## src/rtl/mem_stage_pkg.sv

```systemverilog
// mem_stage_pkg: shared state encoding and default constants for the memory stage.
package mem_stage_pkg;
    typedef enum logic [1:0] {IDLE, LO, HI, DONE} mem_state_t;
    localparam int DEF_ADDR_BASE   = 1024;
    localparam int DEF_WAIT_CYCLES = 3;
    localparam int SRAM_DW         = 16;
endpackage

```

## src/rtl/sram_ctrl.sv

```systemverilog
// sram_ctrl: sequences one 32-bit word as two wait-stated 16-bit SRAM transfers.
module sram_ctrl import mem_stage_pkg::*; #(
    parameter int Width       = 32,
    parameter int WAIT_CYCLES = DEF_WAIT_CYCLES,
    parameter int SRAM_AW     = 18
) (
    input  logic                 clk,
    input  logic                 rst,
    input  logic                 rd,
    input  logic                 wr,
    input  logic [SRAM_AW-2:0]   word,
    input  logic [Width-1:0]     wdata,
    output logic [Width-1:0]     rdata,
    output logic                 freeze,
    output logic [SRAM_AW-1:0]   sram_addr,
    output logic                 sram_we_n,
    output logic [SRAM_DW-1:0]   sram_dq_out,
    output logic                 sram_dq_oe,
    input  logic [SRAM_DW-1:0]   sram_dq_in
);
    localparam int CW = $clog2(WAIT_CYCLES) + 1;
    localparam logic [CW-1:0] CNT_INIT = CW'(WAIT_CYCLES - 1);

    mem_state_t         state;
    logic [CW-1:0]      cnt;
    logic [SRAM_DW-1:0] lo_q;
    logic               req, wr_only, active, last;

    assign req     = rd | wr;
    assign wr_only = wr & ~rd;
    assign active  = req & (state == LO || state == HI);
    assign last    = cnt == '0;
    assign freeze  = req & (state != DONE);

    always_ff @(posedge clk) begin
        if (rst) begin
            state <= IDLE;
            cnt   <= '0;
            lo_q  <= '0;
            rdata <= '0;
        end else begin
            case (state)
                IDLE: if (req) begin
                    state <= LO;
                    cnt   <= CNT_INIT;
                end
                LO: if (!req) state <= IDLE;
                else if (last) begin
                    state <= HI;
                    cnt   <= CNT_INIT;
                    if (rd) lo_q <= sram_dq_in;
                end else cnt <= cnt - CW'(1);
                HI: if (!req) state <= IDLE;
                else if (last) begin
                    state <= DONE;
                    if (rd) rdata <= Width'({sram_dq_in, lo_q});
                end else cnt <= cnt - CW'(1);
                default: state <= IDLE;
            endcase
        end
    end

    // pins decode from the registered state, so a dropped request stops the strobe at once
    always_comb begin
        sram_addr   = active ? {word, state == HI} : '0;
        sram_dq_oe  = active & wr_only;
        sram_we_n   = ~sram_dq_oe;
        sram_dq_out = !sram_dq_oe ? '0 : state == HI ? wdata[2*SRAM_DW-1:SRAM_DW] : wdata[SRAM_DW-1:0];
    end
endmodule

```

## src/rtl/mem_stage.sv

```systemverilog
// mem_stage: pipeline memory stage; passes EX/MEM fields through and maps loads/stores onto a 16-bit SRAM.
module mem_stage import mem_stage_pkg::*; #(
    parameter int Width       = 32,
    parameter int ADDR_BASE   = DEF_ADDR_BASE,
    parameter int WAIT_CYCLES = DEF_WAIT_CYCLES,
    parameter int SRAM_AW     = 18
) (
    input  logic               clk,
    input  logic               rst,
    input  logic               wb_enable_in,
    input  logic               mem_read_enable_in,
    input  logic               mem_write_enable_in,
    input  logic [Width-1:0]   alu_res_in,
    input  logic [Width-1:0]   val_rm_in,
    input  logic [3:0]         dest_in,
    output logic               wb_enable_out,
    output logic               mem_read_enable_out,
    output logic [Width-1:0]   alu_res_out,
    output logic [Width-1:0]   data_memory_out,
    output logic [3:0]         dest_out,
    output logic               freeze,
    output logic [SRAM_AW-1:0] sram_addr,
    output logic               sram_we_n,
    output logic [15:0]        sram_dq_out,
    output logic               sram_dq_oe,
    input  logic [15:0]        sram_dq_in
);
    logic [Width-1:0]   offset;
    logic [SRAM_AW-2:0] word;

    assign wb_enable_out       = wb_enable_in;
    assign mem_read_enable_out = mem_read_enable_in;
    assign alu_res_out         = alu_res_in;
    assign dest_out            = dest_in;
    assign offset              = alu_res_in - Width'(ADDR_BASE);
    assign word                = (SRAM_AW-1)'(offset >> 2);

    sram_ctrl #(
        .Width(Width),
        .WAIT_CYCLES(WAIT_CYCLES),
        .SRAM_AW(SRAM_AW)
    ) u_ctrl (
        .clk(clk),
        .rst(rst),
        .rd(mem_read_enable_in),
        .wr(mem_write_enable_in),
        .word(word),
        .wdata(val_rm_in),
        .rdata(data_memory_out),
        .freeze(freeze),
        .sram_addr(sram_addr),
        .sram_we_n(sram_we_n),
        .sram_dq_out(sram_dq_out),
        .sram_dq_oe(sram_dq_oe),
        .sram_dq_in(sram_dq_in)
    );
endmodule

```

## config.mk

```make
export PLATFORM = asap7
export DESIGN_NAME = mem_stage
export DESIGN_NICKNAME = d
export VERILOG_FILES = /design/src/rtl/mem_stage_pkg.sv /design/src/rtl/sram_ctrl.sv /design/src/rtl/mem_stage.sv
export SDC_FILE = /design/constraint.sdc
export NUM_CORES = 1
export LEC_CHECK = 0
export BUFFER_PORTS_ARGS = -buffer_cell BUFx2_ASAP7_75t_R
export CAP_MARGIN = 10
export CORE_MARGIN = 2.5
export CORE_UTILIZATION = 26
export CORNER = BC
export DETAILED_ROUTE_END_ITERATION = 10
export HOLD_SLACK_MARGIN = 5.0
export PLACE_DENSITY = 0.62
export REMOVE_ABC_BUFFERS = 1
export SETUP_SLACK_MARGIN = 50.0
export SKIP_CTS_REPAIR_TIMING = 1
export SYNTH_ARGS = -nofsm -noshare
export SYNTH_HDL_FRONTEND = slang
export SYNTH_SLANG_ARGS = --single-unit
export TNS_END_PERCENT = 100
```

## constraint.sdc

```tcl
# times in ps, capacitances in fF
create_clock -name clk -period 550 [get_ports clk]
set_input_delay 165 -clock clk [delete_from_list [all_inputs] [get_ports clk]]
set_output_delay 165 -clock clk [all_outputs]
set_load 2 [all_outputs]
```

==> flow_summary.json, run 1 <==
{
  "row_count": 46,
  "crit_fanout": 6,
  "vdd_ir_drop_max_v": 0.00135,
  "cts_root_buf": "BUFx4",
  "fmax_ghz": 2.12,
  "syn_inst": 355,
  "synth_area_leader_cell": "DFFHQNx1",
  "synth_seq_cells": 53,
  "ys_types": 25,
  "hold_viol": 0,
  "drive_gt1_share_pct": 59.3,
  "finalClockSkew_ps": 3.52,
  "clock_sinks": 53,
  "setup-tns-final_ps": 0,
  "postRouteAntennaNets": 0,
  "period_share_pct": 86.0,
  "tightest_slew_ps": 215,
  "vias_per_cell": 6.18,
  "min_path_type": "flip-flop to flip-flop",
  "crit_path_end_kind": "output pin",
  "critPathLaunchType": "input pin",
  "dr.first_iter.drc_count": 52,
  "outcome": "completed",
  "cts_buffer_depth": 2,
  "synthToLayoutAreaGrowth_pct": 23.7,
  "dieWidth_um": 17.8,
  "initial_utilization_pct": 26.9,
  "antennaDiodeCount": 0,
  "drc": 0,
  "vias": 3391,
  "grt_max_degree": 53,
  "critPathBufInv": 2,
  "power_uw": 330,
  "wl_um": 1260,
  "place_congestion": 0.539,
  "crit_chain": "BUFx2 > OR4x1 > OR5x1 > XNOR2x2 > AND2x2 > BUFx2",
  "die_h_um": 17.8,
  "crit_family": "simple AND/OR/NAND/NOR gates",
  "n_fill_cell": 747,
  "h-tree-depth": 2,
  "critPathKind": "input pin to output pin",
  "p_per_area_nw_per_um2": 6310,
  "ys_seq_area_share_pct": 36.5,
  "numPortBuffers": 155,
  "nNetsFinal": 545,
  "wl_per_cell_um": 2.29,
  "grt_usage_pct": 4.61,
  "grt_pass1_wl_um": 1860,
  "maxCapViolations": 0,
  "cp_slowest_cell": "OR4x1",
  "io_pins": 196,
  "clock_latency_ps": 44,
  "dp_hpwl_um": 994,
  "cp_common_cell": "BUFx2",
  "synth_warnings": 1,
  "core-area_um2": 158,
  "grt-ovfl-total": 0,
  "netlist.area_leader.share_pct": 36.5,
  "cts_tree": "done",
  "rsz0062_at_grt": "no",
  "syn_area_um2": 42.3,
  "power.leakage_nw": 35.6,
  "cts_inserted_buffers": 5,
  "drv_slew": 0,
  "clkTransAtPathRegs_ps": 22,
  "drtPass1Iterations": 3,
  "first_global_vias": 3247,
  "finalCriticalPeriod_ps": 473,
  "post_synth.cell_area_avg_um2": 0.119,
  "synthTopCellsByArea": "DFFHQNx1 37%, OA211x2 13%, BUFx2 9.3%",
  "critPathRequiredTime_ps": 385,
  "setup_viol_count_final": 0,
  "arrival_ps": 308,
  "dieArea_um2": 315,
  "worst_path_largest_cell_delay_ps": 39,
  "max_slew_margin_pct": 32.9
}
-- layer usage --
layer  track usage (%)  vias to the layer above  wire [µm]  share of wire, %
M1                   -                     1337          -                 -
M2                7.20                     1675        379                30
M3                7.99                      236        493                39
M4                4.97                      125        232                18
M5                2.77                       18        142                11
M6               0.343                        0          9              0.72
M7                   0                        -          0                 0
-- synth_stat cells --
cell	number
XOR2x2	2
XNOR2x2	5
OA21x2	7
OR3x1	1
AO21x1	17
NOR2x1	2
NAND3x2	1
BUFx2	54
OR5x1	1
DFFHQNx1	53
AND3x1	32
AND2x2	22
AND4x2	1
OR3x4	1
OA211x2	49
BUFx6f	3
OR4x2	2
BUFx3	5
OR4x1	2
AOI21x1	1
OR2x2	11
INVx1	39
OR2x4	6
NAND2x1	36
NOR3x1	2
-- worst paths after layout --
kind / from / end / slack [ps] / depth (start not counted)
hold reg to reg: u_ctrl.cnt[2] / u_ctrl.cnt[2] / 43 / 1
setup reg to reg: u_ctrl.state[1] / u_ctrl.lo_q[9] / 295 / 4
hold / removal: u_ctrl.cnt[2] / u_ctrl.cnt[2] / 43 / 1
setup / recovery: alu_res_in[10] / sram_addr[17] / 77 / 6
-- placed cells by master, fill, tap and decap left out, types with 2 or more instances in the layout --
cell and n:
BUFx2 156, BUFx4 5, NAND2x1 36, AND3x1 32
OR4x1 2, OR2x4 6, OA211x2 49, XOR2x2 2
AND2x2 22, OR2x2 11, OR4x2 2, NOR2x1 2
DFFHQNx1 53, INVx1 39, XNOR2x2 5, AO21x1 17
NOR3x1 2, OA21x2 7
-- worst register-to-register path, stage delays in order, from the launching register on --
cell and delay, ps:
DFFHQNx1 53, INVx1 51, OR4x2 86, NAND2x1 34, OA211x2 22
-- flip-flops by register name (all words and copies together) (netlist names) --
| signal | flops |
|---|---|
| u_ctrl.cnt | 3 |
| u_ctrl.rdata | 32 |
| u_ctrl.lo_q | 16 |
| u_ctrl.state | 2 |
-- per-stage QoR --
step	worst slack, ps	hold WS [ps]	util (%)	area (µm²)	instances
6_report	77.2	43.4	33.2	52.4	549
5_1_grt	72.2	46.5	33.2	52.4	549
4_1_cts	76.2	44.1	33.2	52.4	549
3_5_place_dp	77.0	43.3	32.7	51.6	541
3_3_place_gp	78.0	42.8	32.7	51.6	541
2_1_floorplan	112	41.0	-	37.5	293
-- final cells by class --
| cell class | count | area, µm² | share of cell area (%) |
|---|---|---|---|
| Clock buffer | 7 | 0.700 | 1.34 |
| Clock inverter | 1 | 0.0729 | 0.139 |
| Inverter | 39 | 1.71 | 3.26 |
| Multi-Input combinational cell | 201 | 20.4 | 38.9 |
| Sequential cell | 53 | 15.5 | 29.5 |
| Tap cell | 92 | 2.68 | 5.12 |
| Timing Repair Buffer | 156 | 11.4 | 21.7 |
-- cell families (layout without fill, tap and decap cells) --
family	count (synthesis)	count (layout)	synth area share [%]
xor gates and xnor gates	7	7	2.65
AOI/OAI and AO/OA	74	74	19.0
buffers and inverters	101	203	15.4
and+or+nand+nor	120	120	26.5
DFF	53	53	36.5
-- report_power, final --
group	switching (mW)	internal, mW
Combinational	0.0419	0.0471
Clock	0.0471	0.0297
Sequential	0.00785	0.156
Total	0.0969	0.233
(Power assumes the default switching activity.)
==> run 2, diff against run 1 <==
BUFFER_PORTS_ARGS = default   (was -buffer_cell BUFx2_ASAP7_75t_R)
CTS_CLUSTER_SIZE = 28   (was default)
DONT_BUFFER_PORTS = 1   (was default)
PLACE_DENSITY = 0.51   (was 0.62)
==> flow_summary.json, run 2 (same netlist as run 1, synthesis figures left out) <==
{
  "drc": 0,
  "maxCapViolations": 0,
  "clock_power_share_pct": 30.6,
  "p_per_area_nw_per_um2": 7810,
  "clock_sinks": 53,
  "sequentialPowerShare_pct": 50.8,
  "period_share_pct": 80.9,
  "critPathLaunchType": "flip-flop",
  "core-area_um2": 158,
  "grt_max_degree": 53,
  "layout_commonest_cell": "DFFHQNx1",
  "dieWidth_um": 17.8,
  "postRouteAntennaNets": 0,
  "critPathLaunch": "u_ctrl.state[0]",
  "hold_ws_ps": 43.1,
  "place_congestion": 0.530,
  "r2r_slack_ps": 270,
  "synthToLayoutAreaGrowth_pct": -2.24,
  "stdcell_count": 394,
  "reg2reg_to": "u_ctrl.rdata[11]",
  "finalClockSkew_ps": 3.09,
  "switching_share_pct": 27.0,
  "dieArea_um2": 315,
  "outcome": "completed",
  "clkTransAtPathRegs_ps": 22,
  "r2r-start": "u_ctrl.state[1]",
  "row_count": 46,
  "crit_fanout": 24,
  "critPathKind": "flip-flop to output pin",
  "gr-max-usage-layer": "M2",
  "reg2reg_depth": 4,
  "vias": 2808,
  "drive_gt1_share_pct": 38.4,
  "power.switching_uw": 87.5,
  "wl_per_cell_um": 2.89,
  "vias_per_cell": 7.13,
  "antennaDiodeCount": 0,
  "max_slew_margin_pct": 31.4,
  "vdd_ir_drop_max_v": 0.00133,
  "cts_buffer_depth": 2,
  "crit_end": "sram_dq_out[7]",
  "min_path_type": "flip-flop to flip-flop",
  "wl_um": 1140,
  "finalCriticalPeriod_ps": 445,
  "grt_use_m4_pct": 4.13,
  "first_global_vias": 2563,
  "cts_inserted_buffers": 5,
  "power.leakage_nw": 27.8,
  "setup-tns-final_ps": 0,
  "grt_pass1_wl_um": 1590,
  "largest_register_ffs": 32,
  "dr.first_iter.drc_count": 68,
  "dp.cells": 386,
  "largest_register": "u_ctrl.rdata",
  "cts_tree": "done",
  "top_regs": "u_ctrl.rdata: 32 flops, u_ctrl.lo_q: 16 flops, u_ctrl.cnt: 3 flops",
  "critPathRequiredTime_ps": 385,
  "grt_util_m2_pct": 6.99,
  "grt-ovfl-total": 0,
  "fmax_ghz": 2.25,
  "cts_root_buf": "BUFx4",
  "crit_path_end_kind": "output pin",
  "p_int_uw": 236,
  "final_cell_mix": "53 x DFFHQNx1, 49 x OA211x2, 39 x INVx1",
  "numPortBuffers": 0,
  "nNetsFinal": 390,
  "multiInputGateArea_um2": 20.4,
  "setup_viol_count_final": 0,
  "n_fill_cell": 693,
  "drtPass1Iterations": 4,
  "clock_latency_ps": 45,
  "hold_viol": 0,
  "arrival_ps": 280,
  "drv_slew": 0,
  "grt_usage_pct": 4.14,
  "tightest_slew_ps": 219,
  "use_m3_pct": 6.50,
  "seq_area_um2": 15.5,
  "die_h_um": 17.8,
  "initial_utilization_pct": 26.9,
  "dp_hpwl_um": 869,
  "h-tree-depth": 2,
  "io_pins": 196,
  "combPwrFrac_pct": 18.7,
  "rsz0062_at_grt": "no"
}
-- run 2: cell types whose count changed in the layout (fill, tap and decap cells not counted), sizes merged --
| cell | previous run | this run |
|---|---|---|
| INV | 40 | 39 |
| BUF | 163 | 9 |
-- run 2: metal layers --
layer	wire, µm	vias up
M3	416	247
M7	0	-
M1	-	1027
M2	362	1370
M5	160	20
M6	9	0
M4	188	144
-- run 2: worst max-delay path: stages, from the launching register on --
cell and delay [ps]:
DFFHQNx1 89, XOR2x2 57, AND3x1 56, AND2x2 26
-- run 2: how the worst min path moves through the flow --
| stage | cells after the start | slack [ps] | to | start |
|---|---|---|---|---|
| global placement | 1 | 43 | u_ctrl.cnt[2] | u_ctrl.cnt[2] |
| detailed placement | 1 | 43 | u_ctrl.cnt[2] | u_ctrl.cnt[2] |
| floorplan | 1 | 41 | u_ctrl.cnt[2] | u_ctrl.cnt[2] |
| CTS | 1 | 44 | u_ctrl.cnt[2] | u_ctrl.cnt[2] |
| global route | 1 | 45 | u_ctrl.cnt[2] | u_ctrl.cnt[2] |
| finish | 1 | 43 | u_ctrl.cnt[2] | u_ctrl.cnt[2] |
-- run 2: power groups by stage --
stage | registers [mW] | logic (mW) | clock network, mW
2_1_floorplan | 0.170 | 0.0546 | 0
3_3_place_gp | 0.170 | 0.0605 | 0
3_5_place_dp | 0.170 | 0.0608 | 0
4_1_cts | 0.164 | 0.0611 | 0.102
5_1_grt | 0.165 | 0.0638 | 0.105
6_report | 0.164 | 0.0603 | 0.0988
-- run 2: area by class of cell --
cell class / count / area share, %
clock buffers: 8 / 2.64
inverters: 39 / 4.12
multi-input cells: 201 / 49.2
flip-flops and latches: 53 / 37.3
well taps: 92 / 6.48
repair buffers: 1 / 0.211
-- run 2: metrics by stage --
stage | setup WS (ps) | utilization [%] | instance area [µm²] | power (mW)
2_1_floorplan | 112 | - | 37.5 | 0.224
3_3_place_gp | 108 | 25.6 | 40.3 | 0.231
3_5_place_dp | 107 | 25.6 | 40.3 | 0.231
4_1_cts | 106 | 26.3 | 41.4 | 0.327
5_1_grt | 94.7 | 26.3 | 41.4 | 0.334
6_report | 105 | 26.3 | 41.4 | 0.323
==> run 3, diff against run 2 <==
PLACE_DENSITY = 0.52   (was 0.51)
clock period = 390 ps   (was 550 ps; I/O delays follow)
==> flow_summary.json, run 3 (same netlist as run 1, synthesis figures left out) <==
{
  "reg2reg_depth": 5,
  "grt-ovfl-total": 0,
  "critPathKind": "input pin to output pin",
  "p_per_area_nw_per_um2": 11000,
  "core-area_um2": 158,
  "hold_viol": 0,
  "wl_um": 1120,
  "reg2reg_to": "u_ctrl.lo_q[13]",
  "nNetsFinal": 396,
  "cts_buffer_depth": 2,
  "h-tree-depth": 2,
  "clock_latency_ps": 45,
  "maxCapViolations": 0,
  "fmax_ghz": 2.91,
  "dieArea_um2": 315,
  "numPortBuffers": 0,
  "largest_register": "u_ctrl.rdata",
  "cts_inserted_buffers": 5,
  "setup-tns-final_ps": 0,
  "antennaDiodeCount": 0,
  "dieWidth_um": 17.8,
  "drv_slew": 0,
  "arrival_ps": 227,
  "largest_register_ffs": 32,
  "power_uw": 460,
  "row_count": 46,
  "dp_hpwl_um": 870,
  "finalCriticalPeriod_ps": 344,
  "crit_fanout": 5,
  "grt_pass1_wl_um": 1570,
  "finalClockSkew_ps": 2.63,
  "first_global_vias": 2592,
  "wl_m3_um": 401,
  "cts_tree": "done",
  "critPathRequiredTime_ps": 273,
  "wl_m4_um": 198,
  "cts_root_buf": "BUFx4",
  "drc": 0,
  "top_regs": "u_ctrl.rdata: 32 flops, u_ctrl.lo_q: 16 flops, u_ctrl.cnt: 3 flops",
  "critPathLaunchType": "input pin",
  "setup_viol_count_final": 0,
  "clock_sinks": 53,
  "initial_utilization_pct": 26.9,
  "wl_per_cell_um": 2.80,
  "crit_end": "sram_addr[17]",
  "max_slew_margin_pct": 59.9,
  "power.leakage_nw": 28.6,
  "dr.first_iter.drc_count": 56,
  "vias": 2767,
  "vdd_ir_drop_max_v": 0.00189,
  "tightest_slew_ps": 128,
  "crit_path_end_kind": "output pin",
  "clkTransAtPathRegs_ps": 22,
  "critPathLaunch": "alu_res_in[13]",
  "drtPass1Iterations": 4,
  "grt_max_degree": 53,
  "min_path_type": "flip-flop to flip-flop",
  "wl_m2_um": 345,
  "outcome": "completed",
  "r2r_slack_ps": 156,
  "io_pins": 196,
  "r2r-start": "u_ctrl.state[1]",
  "die_h_um": 17.8,
  "place_congestion": 0.539,
  "final_cell_mix": "53 x DFFHQNx1, 49 x OA211x2, 39 x INVx1",
  "vias_per_cell": 6.92,
  "drive_gt1_share_pct": 40.3,
  "period_share_pct": 88.1,
  "postRouteAntennaNets": 0,
  "highest_layer": "M6",
  "synthToLayoutAreaGrowth_pct": -0.826,
  "rsz0062_at_grt": "yes",
  "layout_commonest_cell": "DFFHQNx1",
  "grt_usage_pct": 4.07
}
run 3: cell types whose count changed in the layout (fill, tap and decap cells not counted), sizes merged:
cell  previous run  this run
BUF              9        14
INV             39        40
run 3: how the worst min path moves through the flow:
stage                       start            end  slack, ps  cells after the start
floorplan           u_ctrl.cnt[2]  u_ctrl.cnt[2]         41                      1
global placement    u_ctrl.cnt[2]  u_ctrl.cnt[2]         43                      1
detailed placement  u_ctrl.cnt[2]  u_ctrl.cnt[2]         43                      1
CTS                 u_ctrl.cnt[2]  u_ctrl.cnt[2]         43                      1
global route        u_ctrl.cnt[2]  u_ctrl.cnt[2]         45                      1
finish              u_ctrl.cnt[2]  u_ctrl.cnt[2]         43                      1
run 3: layout make-up:
class | count | area [µm²]
Timing Repair Buffer | 7 | 0.612
Fill cell | 705 | 116
Multi-Input combinational cell | 201 | 20.4
Sequential cell | 53 | 15.5
Inverter | 39 | 1.71
Tap cell | 92 | 2.68
Clock inverter | 1 | 0.0729
Clock buffer | 7 | 1.06
run 3: per-stage QoR:
stage / util [%] / setup WS, ps / hold slack (ps) / std cells / cell area, µm²
after floorplan: - / 47.9 / 41.0 / 293 / 37.5
after global placement: 25.8 / 44.1 / 42.7 / 390 / 40.6
after detailed placement: 25.8 / 43.1 / 42.6 / 390 / 40.6
after CTS: 26.5 / 43.0 / 43.2 / 398 / 41.8
after global routing: 26.6 / 44.9 / 44.9 / 400 / 42.0
final: 26.6 / 46.4 / 43.0 / 400 / 42.0
run 3: metal layers:
layer  track usage [%]  vias up
M7                   0        -
M6               0.343        0
M5                3.30       20
M4                4.30      152
M3                6.21      234
M2                6.65     1322
M1                   -     1039
run 3: critical path: stages:
cell     delay (ps)
OR4x2            36
OR5x1            35
XNOR2x2          21
AND2x2           17
run 3: report_power, final:
part / internal (mW) / total [mW] / switching, mW
combinational: 0.0415 / 0.0897 / 0.0482
clock: 0.0725 / 0.142 / 0.0692
sequential: 0.221 / 0.228 / 0.00774
